This run uses the ASAP7 PDK with modified .lib files. The gates' delay, capacitance and power values were changed, so the results differ from those of the original ASAP7. The other PDK files (.lef, .gds, wire RC) are unchanged.

## src/rtl/record_play_sequencer.sv

```systemverilog
// Record/play sequencer: captures one recording, then replays it a commanded number of loops
// with a fixed play-low gap between loops, guarded by a stall watchdog and an abort input.
module record_play_sequencer #(
    parameter int unsigned LOOP_WIDTH    = 8,
    parameter int unsigned TIMEOUT_WIDTH = 16,
    parameter int unsigned GAP_CYCLES    = 2
) (
    input  logic                  clk,
    input  logic                  resetn,
    input  logic                  cmd_valid,
    output logic                  cmd_ready,
    input  logic [1:0]            cmd_op,
    input  logic [LOOP_WIDTH-1:0] cmd_loops,
    input  logic                  abort,
    input  logic                  rec_valid,
    input  logic                  rec_ready,
    input  logic                  rec_last,
    input  logic                  ply_valid,
    input  logic                  ply_ready,
    input  logic                  ply_last,
    output logic                  record,
    output logic                  play,
    output logic                  busy,
    output logic                  done,
    output logic                  error,
    output logic [1:0]            err_code,
    output logic [LOOP_WIDTH-1:0] loops_done
);

    typedef enum logic [2:0] {StIdle, StCapture, StReplay, StGap, StDone} state_t;

    localparam logic [1:0] ErrNone    = 2'b00;
    localparam logic [1:0] ErrTimeout = 2'b01;
    localparam logic [1:0] ErrNoCap   = 2'b10;
    localparam logic [1:0] ErrAbort   = 2'b11;

    state_t                   state_q, state_d;
    logic                     have_capture_q, have_capture_d;
    logic [TIMEOUT_WIDTH-1:0] wd_q, wd_d;
    logic [3:0]               gap_q, gap_d;
    logic [LOOP_WIDTH-1:0]    target_q, target_d;
    logic [LOOP_WIDTH-1:0]    loops_q, loops_d;
    logic [1:0]               err_code_q, err_code_d;
    logic                     error_q, error_d;

    logic                     rec_beat, ply_beat, wd_expire;
    logic [TIMEOUT_WIDTH-1:0] wd_inc;
    logic [LOOP_WIDTH-1:0]    loops_inc;

    assign rec_beat  = rec_valid && rec_ready;
    assign ply_beat  = ply_valid && ply_ready;
    assign wd_inc    = wd_q + 1'b1;
    // Expire on the cycle whose increment would bring the watchdog to all-ones.
    assign wd_expire = &wd_inc;
    assign loops_inc = (&loops_q) ? loops_q : loops_q + 1'b1;

    always_comb begin
        state_d        = state_q;
        have_capture_d = have_capture_q;
        wd_d           = wd_q;
        gap_d          = gap_q;
        target_d       = target_q;
        loops_d        = loops_q;
        err_code_d     = err_code_q;
        error_d        = 1'b0;

        unique case (state_q)
            StIdle: begin
                if (cmd_valid) begin
                    case (cmd_op)
                        2'b01: begin
                            state_d        = StCapture;
                            have_capture_d = 1'b0;
                            err_code_d     = ErrNone;
                            wd_d           = '0;
                        end
                        2'b10: begin
                            if (have_capture_q) begin
                                state_d    = StReplay;
                                target_d   = (cmd_loops == '0) ? LOOP_WIDTH'(1) : cmd_loops;
                                loops_d    = '0;
                                err_code_d = ErrNone;
                                wd_d       = '0;
                            end else begin
                                err_code_d = ErrNoCap;
                                error_d    = 1'b1;
                            end
                        end
                        default: ;
                    endcase
                end
            end
            StCapture: begin
                if (abort) begin
                    state_d        = StIdle;
                    have_capture_d = 1'b0;
                    err_code_d     = ErrAbort;
                    error_d        = 1'b1;
                end else if (rec_beat && rec_last) begin
                    state_d        = StDone;
                    have_capture_d = 1'b1;
                end else if (rec_beat) begin
                    wd_d = '0;
                end else if (wd_expire) begin
                    state_d    = StIdle;
                    err_code_d = ErrTimeout;
                    error_d    = 1'b1;
                end else begin
                    wd_d = wd_inc;
                end
            end
            StReplay: begin
                if (abort) begin
                    state_d    = StIdle;
                    err_code_d = ErrAbort;
                    error_d    = 1'b1;
                end else if (ply_beat && ply_last) begin
                    loops_d = loops_inc;
                    gap_d   = '0;
                    state_d = (loops_inc == target_q) ? StDone : StGap;
                end else if (ply_beat) begin
                    wd_d = '0;
                end else if (wd_expire) begin
                    state_d    = StIdle;
                    err_code_d = ErrTimeout;
                    error_d    = 1'b1;
                end else begin
                    wd_d = wd_inc;
                end
            end
            StGap: begin
                if (abort) begin
                    state_d    = StIdle;
                    err_code_d = ErrAbort;
                    error_d    = 1'b1;
                end else if (gap_q == 4'(GAP_CYCLES - 1)) begin
                    state_d = StReplay;
                    wd_d    = '0;
                end else begin
                    gap_d = gap_q + 4'd1;
                end
            end
            StDone: begin
                state_d = StIdle;
                if (abort) begin
                    err_code_d = ErrAbort;
                    error_d    = 1'b1;
                end
            end
            default: state_d = StIdle;
        endcase
    end

    always_ff @(posedge clk) begin
        if (!resetn) begin
            state_q        <= StIdle;
            have_capture_q <= 1'b0;
            wd_q           <= '0;
            gap_q          <= '0;
            target_q       <= LOOP_WIDTH'(1);
            loops_q        <= '0;
            err_code_q     <= ErrNone;
            error_q        <= 1'b0;
        end else begin
            state_q        <= state_d;
            have_capture_q <= have_capture_d;
            wd_q           <= wd_d;
            gap_q          <= gap_d;
            target_q       <= target_d;
            loops_q        <= loops_d;
            err_code_q     <= err_code_d;
            error_q        <= error_d;
        end
    end

    assign cmd_ready  = (state_q == StIdle);
    assign record     = (state_q == StCapture);
    assign play       = (state_q == StReplay);
    assign busy       = (state_q != StIdle);
    assign done       = (state_q == StDone);
    assign error      = error_q;
    assign err_code   = err_code_q;
    assign loops_done = loops_q;

endmodule

```

## config.mk

```make
export PLATFORM = asap7
export DESIGN_NAME = record_play_sequencer
export DESIGN_NICKNAME = d
export VERILOG_FILES = /design/src/rtl/record_play_sequencer.sv
export SDC_FILE = /design/constraint.sdc
export NUM_CORES = 1
export LEC_CHECK = 0
export BC_NLDM_LIB_FILES = /design/modified/asap7sc7p5t_AO_RVT_FF_nldm_211120.lib /design/modified/asap7sc7p5t_INVBUF_RVT_FF_nldm_220122.lib /design/modified/asap7sc7p5t_OA_RVT_FF_nldm_211120.lib /design/modified/asap7sc7p5t_SIMPLE_RVT_FF_nldm_211120.lib /design/modified/asap7sc7p5t_SEQ_RVT_FF_nldm_220123.lib
export BUFFER_PORTS_ARGS = -buffer_cell BUFx4_ASAP7_75t_R
export CELL_PAD_IN_SITES_DETAIL_PLACEMENT = 2
export CELL_PAD_IN_SITES_GLOBAL_PLACEMENT = 2
export CORE_MARGIN = 1.2
export CORE_UTILIZATION = 28
export CORNER = BC
export DETAILED_ROUTE_END_ITERATION = 10
export GPL_TIMING_DRIVEN = 0
export HOLD_SLACK_MARGIN = 10.0
export PLACE_DENSITY = 0.63
export SYNTH_ARGS = -nofsm -noshare
export SYNTH_HDL_FRONTEND = slang
export SYNTH_SLANG_ARGS = --single-unit
```

## constraint.sdc

```tcl
# times in ps, capacitances in fF
create_clock -name clk -period 270 [get_ports clk]
set_clock_uncertainty 5 [all_clocks]
set_input_delay 13.5 -clock clk [delete_from_list [all_inputs] [get_ports clk]]
set_output_delay 13.5 -clock clk [all_outputs]
set_load 5 [all_outputs]
```

## asap7_excerpts/config.mk

```make
# Excerpt of asap7/config.mk
# A value set with ?= is a default, which the design's own settings replace.
export DONT_USE_CELLS          = *x1p*_ASAP7* *xp*_ASAP7*
export DONT_USE_CELLS          += SDF* ICG*
export IO_PLACER_H             ?= M4
export IO_PLACER_V             ?= M5
export PLACE_DENSITY ?= 0.60
export MIN_ROUTING_LAYER       ?= M2
export MIN_CLK_ROUTING_LAYER   ?= M4
export MAX_ROUTING_LAYER       ?= M7
```

## asap7_excerpts/tech.lef

```lef
# Excerpt of asap7/lef/asap7_tech_1x_201209.lef
LAYER M1
  TYPE ROUTING ;
  DIRECTION VERTICAL ;
  PITCH 0.036 ;
  WIDTH 0.018 ;
END M1
LAYER M2
  TYPE ROUTING ;
  DIRECTION HORIZONTAL ;
  WIDTH 0.018 ;
  PITCH 0.045 0.036 ;
END M2
LAYER M3
  TYPE ROUTING ;
  DIRECTION VERTICAL ;
  PITCH 0.036 ;
  WIDTH 0.018 ;
END M3
LAYER M4
  TYPE ROUTING ;
  DIRECTION HORIZONTAL ;
  PITCH 0.048 ;
  WIDTH 0.024 ;
END M4
LAYER M5
  TYPE ROUTING ;
  DIRECTION VERTICAL ;
  PITCH 0.048 ;
  WIDTH 0.024 ;
END M5
LAYER M6
  TYPE ROUTING ;
  DIRECTION HORIZONTAL ;
  PITCH 0.064 ;
  WIDTH 0.032 ;
END M6
LAYER M7
  TYPE ROUTING ;
  DIRECTION VERTICAL ;
  PITCH 0.064 ;
  WIDTH 0.032 ;
  TYPE ROUTING ;
  DIRECTION VERTICAL ;
END M7
# Excerpt of asap7/lef/asap7sc7p5t_28_R_1x_220121a.lef
SITE asap7sc7p5t
  CLASS CORE ;
  SIZE 0.054 BY 0.270 ;
END asap7sc7p5t
```

## asap7_excerpts/setRC.tcl

```tcl
# Excerpt of asap7/setRC.tcl
# kohm/um and fF/um, for estimates until the routed wires are extracted.
set_layer_rc -layer M2 -resistance 4.62311E-02 -capacitance 1.84542E-01
set_layer_rc -layer M3 -resistance 3.63251E-02 -capacitance 1.53955E-01
set_layer_rc -layer M4 -resistance 2.03083E-02 -capacitance 1.89434E-01
set_layer_rc -layer M5 -resistance 1.93005E-02 -capacitance 1.71593E-01
set_layer_rc -layer M6 -resistance 1.18619E-02 -capacitance 1.76146E-01
set_layer_rc -layer M7 -resistance 1.25311E-02 -capacitance 1.47030E-01
set_wire_rc -signal -resistance 3.23151E-02 -capacitance 1.73323E-01
set_wire_rc -clock -resistance 5.13971E-02 -capacitance 1.44549E-01
```

## asap7_excerpts/modified/cells.lib

```liberty
/* Modified .lib (not the original ASAP7 values) */
/* Excerpt of the modified library that the flow read. Cells: for some kinds of gate, the type with
   the most instances after synthesis of run 1. Some cells of the worst setup path after synthesis
   of run 1 are included. Delay tables are given for some arcs of that path, cut to the rows and
   columns near its slews and loads. Where several tables fit an arc's edges, the slowest sets its
   delay; tables that set no delay on this path are left out. The other tables are samples, cut to
   their first index points. All files have the units and conditions of the first. Other cells,
   attributes and tables are omitted. */
/* /design/modified/asap7sc7p5t_AO_RVT_FF_nldm_211120.lib (modified) */
library (asap7sc7p5t_AO_RVT_FF_nldm_211120) {
  delay_model : table_lookup;
  capacitive_load_unit (1,ff);
  leakage_power_unit : "1pW";
  time_unit : "1ps";
  voltage_unit : "1V";
  nom_voltage : 0.77;
  lu_table_template (delay_template_7x7_x1) {
    variable_1 : input_net_transition;
    variable_2 : total_output_net_capacitance;
  }
  cell (AO21x1_ASAP7_75t_R) {
    area : 0.08748;
    leakage_power () {
      value : 160.75;
    }
    pin (Y) {
      direction : output;
      function : "(A1 * A2) + (B)";
    }
    pin (A1) {
      direction : input;
      capacitance : 0.582808;
    }
    pin (A2) {
      direction : input;
      capacitance : 0.596123;
    }
    pin (B) {
      direction : input;
      capacitance : 0.596395;
    }
  }
  cell (AO21x2_ASAP7_75t_R) {
    area : 0.10206;
    pin (Y) {
      direction : output;
      function : "(A1 * A2) + (B)";
      timing () {
        related_pin : "B";
        timing_sense : positive_unate;
        timing_type : combinational;
        when : "(!A1 * A2)";
        cell_rise (delay_template_7x7_x1) {
          index_1 ("5, 10, 20");
          index_2 ("1.44, 2.88");
          values ( \
            "13.3594, 15.9167", \
            "15.1376, 17.6929", \
            "18.0533, 20.6398" \
          );
        }
      }
    }
    pin (A1) {
      direction : input;
      capacitance : 0.582457;
    }
    pin (A2) {
      direction : input;
      capacitance : 0.597425;
    }
    pin (B) {
      direction : input;
      capacitance : 0.597662;
    }
  }
}
/* /design/modified/asap7sc7p5t_INVBUF_RVT_FF_nldm_220122.lib (modified) */
library (asap7sc7p5t_INVBUF_RVT_FF_nldm_211120) {
  lu_table_template (delay_template_7x7_x1) {
    variable_1 : input_net_transition;
    variable_2 : total_output_net_capacitance;
  }
  cell (BUFx2_ASAP7_75t_R) {
    area : 0.0729;
    leakage_power () {
      value : 93.0671;
    }
    pin (Y) {
      direction : output;
      function : "A";
    }
    pin (A) {
      direction : input;
      capacitance : 0.55396;
    }
  }
  cell (BUFx6f_ASAP7_75t_R) {
    area : 0.1458;
    pin (Y) {
      direction : output;
      function : "A";
      timing () {
        related_pin : "A";
        timing_sense : positive_unate;
        timing_type : combinational;
        cell_rise (delay_template_7x7_x1) {
          index_1 ("10, 20");
          index_2 ("2.88, 5.76, 11.52");
          values ( \
            "12.3725, 14.0119, 16.8366", \
            "14.8317, 16.4901, 19.327" \
          );
        }
      }
    }
    pin (A) {
      direction : input;
      capacitance : 1.27983;
    }
  }
  cell (INVx1_ASAP7_75t_R) {
    area : 0.04374;
    leakage_power () {
      value : 51.2074;
    }
    pin (Y) {
      direction : output;
      function : "!A";
    }
    pin (A) {
      direction : input;
      capacitance : 0.676879;
    }
  }
  cell (INVx8_ASAP7_75t_R) {
    area : 0.1458;
    pin (Y) {
      direction : output;
      function : "!A";
      timing () {
        related_pin : "A";
        timing_sense : negative_unate;
        timing_type : combinational;
        cell_rise (delay_template_7x7_x1) {
          index_1 ("5, 10, 20");
          index_2 ("5.76, 11.52");
          values ( \
            "6.07255, 8.40405", \
            "7.68897, 10.3221", \
            "9.97176, 13.4214" \
          );
        }
      }
    }
    pin (A) {
      direction : input;
      capacitance : 5.07018;
    }
  }
}
/* /design/modified/asap7sc7p5t_OA_RVT_FF_nldm_211120.lib (modified) */
library (asap7sc7p5t_OA_RVT_FF_nldm_211120) {
  lu_table_template (delay_template_7x7_x1) {
    variable_1 : input_net_transition;
    variable_2 : total_output_net_capacitance;
  }
  power_lut_template (power_template_7x7_x1) {
    variable_1 : input_transition_time;
    variable_2 : total_output_net_capacitance;
  }
  cell (OA21x2_ASAP7_75t_R) {
    area : 0.10206;
    leakage_power () {
      value : 201.268;
    }
    pin (Y) {
      direction : output;
      function : "(A1 * B) + (A2 * B)";
      timing () {
        related_pin : "A2";
        timing_sense : positive_unate;
        timing_type : combinational;
        cell_rise (delay_template_7x7_x1) {
          index_1 ("5, 10, 20");
          index_2 ("1.44, 2.88");
          values ( \
            "16.5836, 19.3515", \
            "18.0859, 20.8534", \
            "21.0575, 23.8178" \
          );
        }
      }
      internal_power () {
        related_pin : "B";
        when : "(!A1 * A2)";
        rise_power (power_template_7x7_x1) {
          index_1 ("5, 10, 20");
          index_2 ("1.44, 2.88, 5.76");
          values ( \
            "0.156981, 0.164246, 0.172341", \
            "0.152715, 0.159498, 0.168024", \
            "0.149277, 0.15413, 0.15712" \
          );
        }
      }
    }
    pin (A1) {
      direction : input;
      capacitance : 0.593623;
    }
    pin (A2) {
      direction : input;
      capacitance : 0.62255;
    }
    pin (B) {
      direction : input;
      capacitance : 0.610868;
    }
  }
}
/* /design/modified/asap7sc7p5t_SIMPLE_RVT_FF_nldm_211120.lib (modified) */
library (asap7sc7p5t_SIMPLE_RVT_FF_nldm_250407) {
  lu_table_template (delay_template_7x7) {
    variable_1 : input_net_transition;
    variable_2 : total_output_net_capacitance;
  }
  power_lut_template (power_template_7x7) {
    variable_1 : input_transition_time;
    variable_2 : total_output_net_capacitance;
  }
  cell (AND3x1_ASAP7_75t_R) {
    area : 0.08748;
    cell_leakage_power : 72.2202;
    leakage_power () {
      value : 72.2202;
    }
    pin (Y) {
      direction : output;
      function : "(A * B * C)";
      timing () {
        related_pin : "A";
        timing_sense : positive_unate;
        timing_type : combinational;
        cell_rise (delay_template_7x7) {
          index_1 ("10, 20, 40");
          index_2 ("0.72, 1.44");
          values ( \
            "22.1603, 25.4774", \
            "25.4036, 28.7382", \
            "29.7725, 33.1405" \
          );
        }
      }
    }
    pin (A) {
      direction : input;
      capacitance : 0.640256;
    }
    pin (B) {
      direction : input;
      capacitance : 0.600198;
    }
    pin (C) {
      direction : input;
      capacitance : 0.632509;
    }
  }
  cell (NAND2x1_ASAP7_75t_R) {
    area : 0.08748;
    cell_leakage_power : 143.855;
    leakage_power () {
      value : 143.855;
    }
    pin (Y) {
      direction : output;
      function : "(!A) + (!B)";
      timing () {
        related_pin : "A";
        timing_sense : negative_unate;
        timing_type : combinational;
        cell_rise (delay_template_7x7) {
          index_1 ("5, 10, 20");
          index_2 ("0.72, 1.44");
          values ( \
            "10.0039, 12.5868", \
            "12.1182, 14.7166", \
            "15.8596, 18.9513" \
          );
        }
      }
    }
    pin (A) {
      direction : input;
      capacitance : 1.03582;
    }
    pin (B) {
      direction : input;
      capacitance : 1.03733;
    }
  }
  cell (NOR2x1_ASAP7_75t_R) {
    area : 0.08748;
    cell_leakage_power : 64.6808;
    leakage_power () {
      value : 64.6808;
    }
    pin (Y) {
      direction : output;
      function : "(!A * !B)";
      timing () {
        related_pin : "A";
        timing_sense : negative_unate;
        timing_type : combinational;
        cell_rise (delay_template_7x7) {
          index_1 ("5, 10, 20");
          index_2 ("0.72, 1.44, 2.88");
          values ( \
            "4.8051, 6.14292, 8.75952", \
            "5.6682, 7.04872, 9.67841", \
            "6.78015, 8.42611, 11.3481" \
          );
        }
      }
    }
    pin (A) {
      direction : input;
      capacitance : 1.05676;
    }
    pin (B) {
      direction : input;
      capacitance : 1.07106;
    }
  }
  cell (OR3x1_ASAP7_75t_R) {
    area : 0.08748;
    cell_leakage_power : 139.061;
    leakage_power () {
      value : 139.061;
    }
    pin (Y) {
      direction : output;
      function : "(A) + (B) + (C)";
      timing () {
        related_pin : "A";
        timing_sense : positive_unate;
        timing_type : combinational;
        cell_rise (delay_template_7x7) {
          index_1 ("5, 10");
          index_2 ("0.72, 1.44, 2.88");
          values ( \
            "9.78582, 11.8248, 15.6465", \
            "11.1644, 13.2059, 17.0349" \
          );
        }
      }
      internal_power () {
        related_pin : "C";
        rise_power (power_template_7x7) {
          index_1 ("5, 10");
          index_2 ("0.72, 1.44, 2.88");
          values ( \
            "0.232409, 0.240015, 0.246257", \
            "0.226623, 0.232671, 0.239834" \
          );
        }
      }
    }
    pin (A) {
      direction : input;
      capacitance : 0.614473;
    }
    pin (B) {
      direction : input;
      capacitance : 0.576396;
    }
    pin (C) {
      direction : input;
      capacitance : 0.607492;
    }
  }
  cell (XNOR2x2_ASAP7_75t_R) {
    area : 0.16038;
    cell_leakage_power : 205.305;
    leakage_power () {
      value : 205.305;
    }
    pin (Y) {
      direction : output;
      function : "(A * B) + (!A * !B)";
      timing () {
        related_pin : "A";
        timing_sense : non_unate;
        timing_type : combinational;
        cell_rise (delay_template_7x7) {
          index_1 ("5, 10");
          index_2 ("1.44, 2.88, 5.76");
          values ( \
            "15.9662, 17.7121, 20.8466", \
            "16.8558, 18.6059, 21.7373" \
          );
        }
      }
    }
    pin (A) {
      direction : input;
      capacitance : 1.29869;
    }
    pin (B) {
      direction : input;
      capacitance : 1.21721;
    }
  }
}
/* /design/modified/asap7sc7p5t_SEQ_RVT_FF_nldm_220123.lib (modified) */
library (asap7sc7p5t_SEQ_RVT_FF_nldm_220123) {
  lu_table_template (delay_template_7x7) {
    variable_1 : input_net_transition;
    variable_2 : total_output_net_capacitance;
  }
  power_lut_template (passive_power_template_7x1) {
    variable_1 : input_transition_time;
  }
  cell (DFFHQNx1_ASAP7_75t_R) {
    area : 0.2916;
    leakage_power () {
      value : 245.638;
    }
    pin (QN) {
      direction : output;
      function : "IQN";
      timing () {
        related_pin : "CLK";
        timing_sense : non_unate;
        timing_type : rising_edge;
        cell_fall (delay_template_7x7) {
          index_1 ("5, 10");
          index_2 ("2.88, 5.76");
          values ( \
            "39.0716, 47.4", \
            "40.5093, 48.8368" \
          );
        }
      }
    }
    pin (CLK) {
      direction : input;
      capacitance : 0.725594;
      internal_power () {
        when : "(!D * !QN)";
        fall_power (passive_power_template_7x1) {
          index_1 ("5, 10");
          values ( \
            "0.846728, 0.839893" \
          );
        }
      }
    }
    pin (D) {
      direction : input;
      capacitance : 0.863676;
    }
    ff (IQN,IQNN) {
      clocked_on : "CLK";
      next_state : "!D";
    }
  }
}
```

# results with the modified .lib
Word level (Yosys, flattened, before mapping)
Index checks and enable logic that the tools add are counted.

Register bits: 43. Bits of input ports: 20. Word-level logic and storage cells: 133.

Muxes and demuxes: 69. Equality and inequality tests: 31. Reductions and logical operators: 22. $add $sub $neg: 3.

Operators with widths (number): $mux 16 (11); $pmux 16 s4 (1); $mux 8 (7); $mux 3 (12); $pmux 16 s2 (1); $mux 2 (10); $ne 3x3->1 const B (6); $add 16x1->16 const B (1); $mux 4 (4); $ne 2x2->1 const B (8); $pmux 8 s2 (1); $reduce_and 16->1 (1); $reduce_and 8->1 (2); $mux 1 (15); $pmux 3 s4 (1); $reduce_and 6->1 (2); $ne 2x1->1 const B (5); $reduce_and 10->1 (1); $add 8x1->8 const B (1); $eq 8x8->1 (1); $logic_not 8->1 (1); $ne 4x3->1 const B (2); $pmux 2 s4 (1); $pmux 4 s2 (1); 21 further kinds (29).

Logic depth before layout (Yosys ltp)
Gate-level depths: netlist of run 1.

Word-level depth: 7. Depth in mapped cells: 11. Depth with buffers taken out: 8.

Worst setup path after synthesis of run 1
OpenSTA, ideal clock, no wires.

Path type: register to register. Start point: reg state_q[0]. End point: reg wd_q[9]. Required time: 250.7 ps. Library setup time: 14.3 ps. Period minus slack after synthesis: 289.9 ps. Stages on the path, launching flop included: 11. Arrival time: 270.6 ps. Slack: -19.9 ps. Cells stage by stage: DFFHQNx1 > AND3x2 > BUFx6f > INVx8 > AO21x2 > AND5x1 > AND3x1 > BUFx6f > AND2x4 > AND4x1 > OA21x2.

Word-level cells in the longest chain between the ends: 3. Elaborated cells between the ends (all ways): 16.

RTL lines: start, declared (line 37) `state_t state_q, state_d;`; start signal, assigned (line 156) `state_q <= StIdle;`; start signal, assigned (line 165) `state_q <= state_d;`; $logic_not 3->1 *; net cmd_ready (line 11) `output logic cmd_ready,`; $ne 3x1->1 (no line) (tied with other cells); $reduce_and 10->1 (no line); end signal, assigned (line 167) `wd_q <= wd_d;`; end, declared (line 39) `logic [TIMEOUT_WIDTH-1:0] wd_q, wd_d;`.

Mark *: on every way through the listed nets, which the timed path passes. The rest lies on a longest branch. A chain may end at the register's enable or synchronous reset.

Worst setup path in the final report of run 1
Start point: reg wd_q[5]. End point: reg err_code_q[1] (netlist: err_code[1]).

Word-level cells in the longest chain between the ends: 7. Elaborated cells between the ends (all ways): 10.

RTL lines: $add 16x1->16 * (line 52) `assign wd_inc = wd_q + 1'b1;`; $reduce_and 16->1 * (line 54) `assign wd_expire = &wd_inc;`; $mux 2 *; $mux 2, on equally long branches (3 in series); $pmux 2 s4 *; end signal, assigned (line 162) `err_code_q <= ErrNone;`; end signal, assigned (line 171) `err_code_q <= err_code_d;`; end, declared (line 43) `logic [1:0] err_code_q, err_code_d;`.

Mark *: on every way between the ends. The rest lies on a longest branch, timed or not. The select of a mux whose other input is x is not followed.

Use of the excerpt's cells after synthesis of run 1
Cells by type: INVx1 (number 45, area of all instances 1.968 sq um); DFFHQNx1 (number 43, area of all instances 12.539 sq um); OA21x2 (number 27, area of all instances 2.756 sq um); OR3x1 (number 27, area of all instances 2.362 sq um); NAND2x1 (number 23, area of all instances 2.012 sq um); AO21x1 (number 19, area of all instances 1.662 sq um); BUFx2 (number 18, area of all instances 1.312 sq um); AND3x1 (number 15, area of all instances 1.312 sq um); NOR2x1 (number 12, area of all instances 1.050 sq um); XNOR2x2 (number 5, area of all instances 0.802 sq um); BUFx6f (number 3, area of all instances 0.437 sq um); INVx8 (number 1, area of all instances 0.146 sq um); AO21x2 (number 1, area of all instances 0.102 sq um); types not in the excerpt (21) (number 125, area of all instances 14.084 sq um); all cells (number 364, area of all instances 42.544 sq um).

Cell delays on the worst setup path before layout of run 1
OpenSTA, ideal clock, no wires.

Path type: register to register. Launch clock arrival: 0.0 ps.

Arc by arc: DFFHQNx1 (pins CLK to QN, edges rise to fall, input transition 0.0 ps, load capacitance 4.93 fF, arc delay 43.6 ps, output arrival 43.6 ps); AND3x2 (pins B to Y, edges fall to fall, input transition 32.3 ps, load capacitance 1.28 fF, arc delay 25.3 ps, output arrival 68.9 ps); BUFx6f (pins A to Y, edges fall to fall, input transition 8.9 ps, load capacitance 12.20 fF, arc delay 17.1 ps, output arrival 86.0 ps); INVx8 (pins A to Y, edges fall to rise, input transition 13.3 ps, load capacitance 6.77 fF, arc delay 9.0 ps, output arrival 95.0 ps); AO21x2 (pins B to Y, edges rise to rise, input transition 10.6 ps, load capacitance 1.67 fF, arc delay 15.7 ps, output arrival 110.7 ps); AND5x1 (pins D to Y, edges rise to rise, input transition 10.4 ps, load capacitance 2.00 fF, arc delay 42.7 ps, output arrival 153.4 ps); AND3x1 (pins A to Y, edges rise to rise, input transition 25.1 ps, load capacitance 1.28 fF, arc delay 29.1 ps, output arrival 182.5 ps); BUFx6f (pins A to Y, edges rise to rise, input transition 16.3 ps, load capacitance 10.30 fF, arc delay 17.8 ps, output arrival 200.3 ps); AND2x4 (pins A to Y, edges rise to rise, input transition 13.4 ps, load capacitance 6.02 fF, arc delay 23.6 ps, output arrival 223.9 ps); AND4x1 (pins C to Y, edges rise to rise, input transition 17.0 ps, load capacitance 0.62 fF, arc delay 28.9 ps, output arrival 252.8 ps); OA21x2 (pins A2 to Y, edges rise to rise, input transition 12.8 ps, load capacitance 0.86 fF, arc delay 17.8 ps, output arrival 270.6 ps).

Arrival time: 270.6 ps. Required time: 250.7 ps. Slack: -19.9 ps.

# results with the modified .lib
==> impl_metrics.tcl, run 1 <==
set metrics [dict create \
    status "completed" \
    crit_top_cell "OR4x1" \
    initialDrtViolationCount 74 \
    r2r_slack_ps 2 \
    hold_path.class "input pin to flop" \
    crit_path_top_delay_cell "DFFHQNx1" \
    finalNonFillerCells 535 \
    holdPathEnd "target_q[4]" \
    ys_ff_latch 43 \
    p_per_area_nw_per_um2 11500 \
    rr_endpoint "err_code[1]" \
    p_seq_share_pct 46.7 \
    ys_types 34 \
    worstPathRequired_ps 303 \
    grt.busiest_layer "M2" \
    switching_share_pct 31.0 \
    final_layout_size_suffix_gt1_share_pct 44.0 \
    finalCriticalPeriod_ps 268 \
    clkTransAtPathRegs_ps 24 \
    tightest_slew_ps 46.2 \
    n_antenna_cell 0 \
    synth_common_cells "45 x INVx1, 43 x DFFHQNx1, 27 x OA21x2, 27 x OR3x1" \
    clock-sinks 43 \
    finalHoldViolations 0 \
    syn_area_um2 42.5 \
    finalCritPeriodShare_pct 99.4 \
    die-area_um2 217 \
    vdd_drop_max_mv 2.61 \
    synth_top_cell_area_share_pct 29.5 \
    synth_area_leaders "DFFHQNx1 29%, OA21x2 6.5%, OA211x2 6.3%, OR3x1 5.6%, OR4x1 5.5%" \
    grt_use_m4_pct 1.73 \
    initial_core_util_pct 28.6 \
    wl_mm 1.16 \
    synth_top_area_cell "DFFHQNx1" \
    die_x_um 14.7 \
    comb_power_share_pct 24.9 \
    r2r_cells 7 \
    power.leakage_uw 0.0573 \
    grt_overflow 0 \
    p_clk_share_pct 28.4 \
    reg2reg_from "wd_q[5]" \
    io_buffers 34 \
    power_switching_uw 190 \
    syn_to_final_growth_pct 25.4 \
    grt_max_degree 14 \
    placed_cells 488 \
    dpl.hpwl_um 854 \
    layout.nets 464 \
    final_area_um2 53.3 \
    clockBufferDepth 2 \
    start_kind "flop" \
    slew_headroom_pct 85.6 \
    synthesis.nets 384 \
    ios 36 \
    placed_cell_area_um2 48.8 \
    rsz0062_at_grt "yes" \
    postSynth.asyncResetShare_pct 0 \
    crit_path_end_kind "flop" \
    core-area_um2 149 \
    rows 45 \
    drv_slew 0 \
    grt_pass1_vias 3586 \
    yosysMostFrequentCell "INVx1" \
    gp_congestion 0.541 \
    crit_type "flop to flop" \
    grt_pass1_wl_mm 1.83 \
    startpoint "wd_q[5]" \
    intPower_uw 423 \
    path_cells "OR5x1 -> OR4x1 -> AND2x2 -> OR4x1 -> AOI21x1 -> OA21x2 -> OA211x2" \
    fmax_ghz 3.73 \
    m2_usage_pct 15.5 \
    cts_root_buf "BUFx4" \
    cap_viol_max_count 0 \
    seq_area_frac_synth_pct 29.5 \
    hold_start "cmd_loops[4]" \
    critical_path_arrival_ps 301 \
    max_stage_delay_ps 50 \
    insertion_delay_ps 45 \
    setup_violations 0 \
    critPathMaxFanout 7 \
    synth_cells 364 \
    synth_flop_cell "DFFHQNx1" \
    post-route-util_pct 35.8 \
    avgRoutedWirePerCell_um 2.17 \
    die_y_um 14.7 \
    yosys_warnings 1 \
    holdPathStages 4 \
    dr.pass1.iters 3 \
    gr-usage-all-layers_pct 6.75 \
    via_per_inst 6.75 \
    cts_buffers 5 \
    syn_area_per_cell_um2 0.117 \
    cts_htree_levels 2 \
    grt_use_m3_pct 13.6 \
    via_count 3610 \
    tritoncts "built" \
    ant_nets 0 \
    post-route-drc-count 0 \
]
## stage by stage
stage          power, uW  worst slack, ps  hold slack (ps)  TNS [ps]
2_1_floorplan        388            -12.3             22.4     -89.0
3_3_place_gp         424            -21.8             39.4      -272
3_5_place_dp         425            -24.1             39.5      -302
4_1_cts              608            -4.13             11.5     -10.5
5_1_grt              630            -6.66             10.7     -25.0
6_report             613             1.65             13.0         0
## routing by layer
layer / wire length, um / vias up
M5: 27 / 0
M3: 568 / 98
M7: 0 / -
M1: - / 1460
M4: 49 / 25
M2: 518 / 2027
M6: 0 / 0
## sequential cells by signal, summed over array words and instances, names as in the netlist
register        cells
state_q             3
error               1
target_q            8
gap_q               4
loops_done          8
err_code            2
have_capture_q      1
wd_q               16
## layout by cell type (no fill, tap or decap), types with 3 or more instances in the layout
cell type,instances
AND2x2,14
AND3x1,15
AND4x1,9
AO21x1,19
AOI21x1,9
BUFx2,32
BUFx3,22
BUFx4,39
BUFx6f,5
DFFHQNx1,39
DFFHQNx2,4
INVx1,45
NAND2x1,22
NOR2x1,12
OA211x2,23
OA21x2,27
OAI21x1,11
OR2x2,7
OR3x1,27
OR4x1,23
OR5x1,7
XNOR2x2,5
XOR2x2,3
## power by group through the flow
stage | Sequential, uW | Clock [uW] | Combinational (uW)
finish | 286 | 174 | 153
global route | 287 | 184 | 160
CTS | 286 | 176 | 145
detailed placement | 299 | 0 | 126
global placement | 299 | 0 | 125
floorplan | 298 | 0 | 90.3
## cells by family after synthesis
logic type	Yosys count	share of synthesized area, %
and+or+nand+nor	144	32.0
xor gates and xnor gates	8	3.02
buffers and inverters	68	9.36
AOI/OAI and AO/OA	101	26.1
DFF	43	29.5
## worst max-delay path: cells and delay by family, from the launching register on
family           cells  cell delay, ps
AND/OR/NAND/NOR      4             144
AO/OA/AOI/OAI        3              61
flip-flops           1              50
## worst max-delay path by stage
| stage | to | slack, ps | cells after the start |
|---|---|---|---|
| after global routing | wd_q[9] | -7 | 10 |
| final | err_code[1] | 2 | 7 |
| after global placement | wd_q[6] | -22 | 10 |
| after detailed placement | wd_q[9] | -24 | 10 |
| after CTS | wd_q[9] | -4 | 11 |
| after floorplan | wd_q[6] | -12 | 10 |
## area by class of cell
type                       instances  area, um2
timing repair buffer              74       6.87
tap                               90       2.62
clock buffer                       5      0.510
fill                             922       95.6
multi-input combinational        254       26.7
buffer                            20       1.71
inverter                          46       2.13
clock inverter                     3      0.248
sequential                        43       12.6
## what timing repair did
action / in CTS / in global routing
setup endpoints to repair: 20 / 21
gates resized for setup: 7 / 9
gates cloned: 1 / 0
setup buffers: 15 / 8
endpoints found under the hold margin: 18 / 0
pin swaps: 2 / 7
hold buffers: 17 / 0
(Power assumes the default switching activity.)
==> inputs of run 2 (changes only) <==
--- a/config.mk
+++ b/config.mk
@@ -15,7 +15,7 @@
 export DETAILED_ROUTE_END_ITERATION = 10
 export GPL_TIMING_DRIVEN = 0
 export HOLD_SLACK_MARGIN = 10.0
-export PLACE_DENSITY = 0.63
+export PLACE_DENSITY = 0.6
 export SYNTH_ARGS = -nofsm -noshare
 export SYNTH_HDL_FRONTEND = slang
 export SYNTH_SLANG_ARGS = --single-unit
==> constraint.sdc (replaced) <==
# times in ps, capacitances in fF
create_clock -name clk -period 289 [get_ports clk]
set_clock_uncertainty 5 [all_clocks]
set_input_delay 14.45 -clock clk [delete_from_list [all_inputs] [get_ports clk]]
set_output_delay 14.45 -clock clk [all_outputs]
set_load 1 [all_outputs]
# results with the modified .lib
==> run 2 against run 1 <==
  * Register-to-register slack gained 7 ps
  * Worst setup slack improved by 7.4 ps
  * Clock power shrank 6%
  * Critical path depth grew 4
==> impl_metrics.tcl, run 2 (same netlist as run 1, synthesis figures left out) <==
set metrics [dict create \
    switching_share_pct 30.3 \
    fmax_ghz 3.57 \
    setup_violations 0 \
    grt.busiest_layer "M2" \
    grt_overflow 0 \
    p_per_area_nw_per_um2 10700 \
    drv_slew 0 \
    post-route-drc-count 0 \
    largest_reg_flops 16 \
    die-area_um2 217 \
    rows 45 \
    finalWorstSetupSlack_ps 9.01 \
    rsz0062_at_grt "no" \
    dpl.hpwl_um 854 \
    critPathMaxFanout 7 \
    holdPathEnd "target_q[0]" \
    cts_buffers 5 \
    start_kind "flop" \
    layout.nets 450 \
    tritoncts "built" \
    hold_start "cmd_loops[0]" \
    grt_max_degree 14 \
    finalHoldViolations 0 \
    reg2reg_from "state_q[2]" \
    power_switching_uw 169 \
    startpoint "state_q[2]" \
    crit_type "flop to flop" \
    tightest_slew_ps 50.1 \
    holdPathStages 4 \
    grt_use_m3_pct 13.3 \
    gr-usage-all-layers_pct 6.60 \
    finalCritPeriodShare_pct 96.9 \
    avgRoutedWirePerCell_um 2.18 \
    pre_cts_ws_ps -12.3 \
    die_x_um 14.7 \
    status "completed" \
    power.leakage_uw 0.0545 \
    initialDrtViolationCount 97 \
    p_seq_share_pct 48.2 \
    clkTransAtPathRegs_ps 23 \
    io_buffers 34 \
    core-area_um2 149 \
    post-route-util_pct 34.8 \
    final_layout_size_suffix_gt1_share_pct 41.1 \
    grt_use_m4_pct 1.66 \
    clockBufferDepth 2 \
    cts_htree_levels 2 \
    via_count 3502 \
    via_per_inst 6.72 \
    intPower_uw 387 \
    m2_usage_pct 15.1 \
    final_cell_mix "46 x INVx1, 41 x DFFHQNx1, 39 x BUFx4, 35 x BUFx2" \
    p_total_uw 556 \
    syn_to_final_growth_pct 21.7 \
    slew_headroom_pct 84.4 \
    insertion_delay_ps 45 \
    crit_path_end_kind "flop" \
    worstPathRequired_ps 321 \
    initial_core_util_pct 28.6 \
    grt_pass1_wl_mm 1.79 \
    cap_viol_max_count 0 \
    largest_register "wd_q" \
    wl_mm 1.14 \
    rr_endpoint "wd_q[6]" \
    clock-sinks 43 \
    r2r_cells 11 \
    final_area_um2 51.8 \
    ant_nets 0 \
    finalCriticalPeriod_ps 280 \
    n_antenna_cell 0 \
    die_y_um 14.7 \
    comb_power_share_pct 22.6 \
    p_clk_share_pct 29.3 \
    whs_ps 13.7 \
    gp_congestion 0.534 \
    ios 36 \
    cts_root_buf "BUFx4" \
    r2r_slack_ps 9 \
    final_common_cell "INVx1" \
    dr.pass1.iters 3 \
    hold_path.class "input pin to flop" \
    placed_cell_area_um2 48.6 \
    vdd_drop_max_mv 2.68 \
    grt_pass1_vias 3528 \
    critical_path_arrival_ps 312 \
]
## run 2: cell types whose count changed in the layout (fill, tap and decap cells not counted), moves of 2 or more
| cell | before | now |
|---|---|---|
| BUFx3 | 22 | 6 |
| BUFx2 | 32 | 35 |
| DFFHQNx1 | 39 | 41 |
| BUFx6f | 5 | 3 |
| DFFHQNx2 | 4 | 2 |
## run 2: worst max-delay path, stage by stage, from the launching register on
cell and delay [ps]:
DFFHQNx1 37, BUFx4f 18, AND3x2 18, BUFx6f 15, INVx8 7, AO21x2 16, AND5x2 44, AND3x1 27
BUFx6f 15, AND2x4 21, AND4x1 29, OA21x2 18
## run 2: power groups by stage
stage / sequential (uW) / combinational (uW) / clock, uW
finish: 268 / 125 / 163
global route: 268 / 132 / 173
CTS: 268 / 124 / 166
detailed placement: 279 / 110 / 0
global placement: 279 / 109 / 0
floorplan: 278 / 76.1 / 0
## run 2: worst max path at each step
stage	end	slack, ps	depth (start not counted)
final	wd_q[6]	9	11
after global routing	wd_q[6]	1	11
after CTS	wd_q[0]	4	11
after detailed placement	wd_q[9]	-12	10
after global placement	wd_q[9]	-13	10
after floorplan	wd_q[9]	5	10
## run 2: stage by stage
stage / TNS (ps) / instances
after floorplan: 0 / 364
after global placement: -103 / 488
after detailed placement: -117 / 488
after CTS: 0 / 518
after global routing: 0 / 521
final: 0 / 521
## run 2: final cells by class
| cell class | count | area (um2) |
|---|---|---|
| clock inverters | 3 | 0.248 |
| clock buffers | 5 | 0.510 |
| repair buffers | 58 | 5.35 |
| fillers | 926 | 97.2 |
| flip-flops and latches | 43 | 12.6 |
| multi-input cells | 254 | 26.5 |
| well taps | 90 | 2.62 |
| inverters | 46 | 2.11 |
| plain buffers | 22 | 1.87 |
## run 2: what timing repair did
item	4_1_cts	5_1_grt
endpoints found under the hold margin	18	0
pin swaps	1	1
gates resized for setup	4	2
hold buffers	17	0
setup buffers	4	3
endpoints found under the setup margin	15	8
gates cloned	1	0
## run 2: layer usage
metal,routed length (um),vias to the layer above,share of wire [%]
M2,530,1961,47
M6,0,0,0
M1,-,1432,-
M5,27,0,2.4
M3,541,84,48
M4,37,25,3.3
M7,0,-,0
==> inputs of run 3 (changes only) <==
--- a/config.mk
+++ b/config.mk
@@ -12,10 +12,12 @@
 export CORE_MARGIN = 1.2
 export CORE_UTILIZATION = 28
 export CORNER = BC
+export CTS_CLUSTER_DIAMETER = 5
 export DETAILED_ROUTE_END_ITERATION = 10
 export GPL_TIMING_DRIVEN = 0
 export HOLD_SLACK_MARGIN = 10.0
-export PLACE_DENSITY = 0.6
+export PLACE_DENSITY = 0.63
 export SYNTH_ARGS = -nofsm -noshare
 export SYNTH_HDL_FRONTEND = slang
 export SYNTH_SLANG_ARGS = --single-unit
+export TNS_END_PERCENT = 30
==> constraint.sdc (replaced) <==
# times in ps, capacitances in fF
create_clock -name clk -period 240 [get_ports clk]
set_clock_uncertainty 5 [all_clocks]
set_input_delay 12 -clock clk [delete_from_list [all_inputs] [get_ports clk]]
set_output_delay 12 -clock clk [all_outputs]
set_load 1 [all_outputs]
# results with the modified .lib
==> run 3 against run 2 <==
  * The flow now finishes with violations (negative setup slack)
  * Core utilization rose by 1.5 points
  * Non-clock buffer count increased by 20
  * Register-to-register slack worse by 35 ps
  * Flip-flop and latch count is the same
  * Critical path depth fell by 1
  * Largest cell class unchanged
  * Largest power group unchanged
==> impl_metrics.tcl, run 3 (same netlist as run 1, synthesis figures left out) <==
set metrics [dict create \
    drv_slew 0 \
    ant_nets 0 \
    comb_power_share_pct 24.4 \
    wl_mm 1.17 \
    worst-path-buf-inv 3 \
    power.leakage_uw 0.0588 \
    finalCritPeriodShare_pct 111 \
    r2r_slack_ps -26 \
    nFillCells 931 \
    fmax_ghz 3.76 \
    reg2reg_from "state_q[2]" \
    clkTransAtPathRegs_ps 23 \
    finalNonFillerCells 541 \
    placed_cell_area_um2 48.8 \
    critical_path_arrival_ps 298 \
    largest_reg_flops 16 \
    grt_max_degree 14 \
    placed_cells 488 \
    p_clk_share_pct 28.2 \
    final_common_cell "INVx1" \
    multi_input_area_um2 26.6 \
    cts_htree_levels 2 \
    gr-usage-all-layers_pct 6.74 \
    dr.pass1.iters 4 \
    grt_overflow 0 \
    cts_buffers 5 \
    startpoint "state_q[2]" \
    finalWorstSetupSlack_ps -26.1 \
    die_y_um 14.7 \
    post-route-drc-count 0 \
    initial_core_util_pct 28.6 \
    core-area_um2 149 \
    power_switching_uw 203 \
    n_antenna_cell 0 \
    crit_path_end_kind "flop" \
    p_per_area_nw_per_um2 12600 \
    initialDrtViolationCount 87 \
    largest_register "wd_q" \
    ios 36 \
    p_seq_share_pct 47.4 \
    rsz0062_at_grt "yes" \
    cap_viol_max_count 0 \
    status "finished with violations" \
    holdPathStages 4 \
    max_stage_delay_ps 40 \
    layout.nets 470 \
    post-route-util_pct 36.2 \
    rows 45 \
    final_cell_mix "43 x INVx1, 39 x BUFx4, 38 x DFFHQNx1, 29 x BUFx3, 29 x BUFx2" \
    via_count 3666 \
    failed_checks "negative setup slack" \
    gp_congestion 0.541 \
    crit_top_cell "BUFx6f" \
    die_x_um 14.7 \
    finalHoldViolations 0 \
    regArea_um2 12.6 \
    crit_path_top_delay_cell "AND5x2" \
    grt_pass1_vias 3634 \
    cts_root_buf "BUFx4" \
    avgRoutedWirePerCell_um 2.16 \
    vdd_drop_max_mv 3.36 \
    die-area_um2 217 \
    hold_path.class "input pin to flop" \
    setup_violations 22 \
    holdPathEnd "target_q[0]" \
    intPower_uw 475 \
    tightest_slew_ps 49.1 \
    hold_start "cmd_loops[0]" \
    insertion_delay_ps 45 \
    slew_headroom_pct 84.6 \
    via_per_inst 6.78 \
    grt_pass1_wl_mm 1.84 \
    switching_share_pct 30.0 \
    start_kind "flop" \
    final_area_um2 53.9 \
    finalCriticalPeriod_ps 266 \
    io_buffers 34 \
    crit_type "flop to flop" \
    clockBufferDepth 2 \
    critical-path-top-delay-family "simple AND/OR/NAND/NOR gates" \
    worstPathRequired_ps 272 \
    path_cells "BUFx6f -> AND3x2 -> INVx8 -> AO21x2 -> AND5x2 -> AND3x1 -> BUFx6f -> AND2x4 -> AND4x1 -> OA21x2" \
    final_layout_size_suffix_gt1_share_pct 45.7 \
    clock-sinks 43 \
    r2r_cells 10 \
    tritoncts "built" \
    syn_to_final_growth_pct 26.8 \
    critPathMaxFanout 5 \
    rr_endpoint "wd_q[9]" \
    dpl.hpwl_um 853 \
]
-- run 3: final cells by class --
| type | instances | area share (%) |
|---|---|---|
| multi-input combinational | 254 | 49.2 |
| sequential | 43 | 23.4 |
| timing repair buffer | 79 | 13.6 |
| tap | 90 | 4.86 |
| inverter | 46 | 3.97 |
| buffer | 21 | 3.51 |
| clock buffer | 5 | 0.946 |
| clock inverter | 3 | 0.432 |
-- run 3: how the worst max path moves through the flow --
stage | to | slack, ps | cells past startpoint
CTS | wd_q[9] | -32 | 11
global placement | wd_q[6] | -51 | 10
floorplan | wd_q[6] | -36 | 10
global route | wd_q[9] | -32 | 10
detailed placement | wd_q[9] | -53 | 10
finish | wd_q[9] | -26 | 10
-- run 3: power groups by stage --
stage               combinational [uW]  sequential, uW  clock, uW
floorplan                         93.0             335          0
global placement                   133             336          0
detailed placement                 133             336          0
CTS                                161             322        195
global route                       173             322        203
finish                             165             322        191
-- run 3: worst register-to-register path: cells and delay by family, from the launching register on --
kind	cells	stage delay [ps]
simple gates	5	141
buf+inv	3	40
compound gates	2	35
flops	1	38
-- run 3: timing repair --
item	4_1_cts	5_1_grt
endpoints found under the hold margin	18	0
endpoints found under the setup margin	25	26
hold buffers	17	0
setup buffers	18	10
resized for setup	14	7
gates cloned	1	0
pin swaps	14	10
-- run 3: through the flow --
stage / hold slack (ps) / setup WS [ps] / setup TNS [ps] / total power [uW]
floorplan: 20.9 / -36.4 / -549 / 428
global placement: 37.9 / -51.4 / -977 / 468
detailed placement: 38.0 / -53.5 / -1015 / 469
CTS: 10.1 / -31.7 / -551 / 678
global route: 10.1 / -32.5 / -547 / 698
finish: 12.0 / -26.1 / -398 / 679
-- run 3: layer usage --
metal | vias to the layer above | part of all wire (%) | global-route usage [%] | wire [um]
M7 | - | 0 | 0 | 0
M6 | 0 | 0 | 0 | 0
M5 | 0 | 2.4 | 1.79 | 28
M4 | 27 | 4.4 | 1.75 | 52
M3 | 109 | 48 | 13.6 | 564
M2 | 2058 | 45 | 15.5 | 524
M1 | 1472 | - | - | -
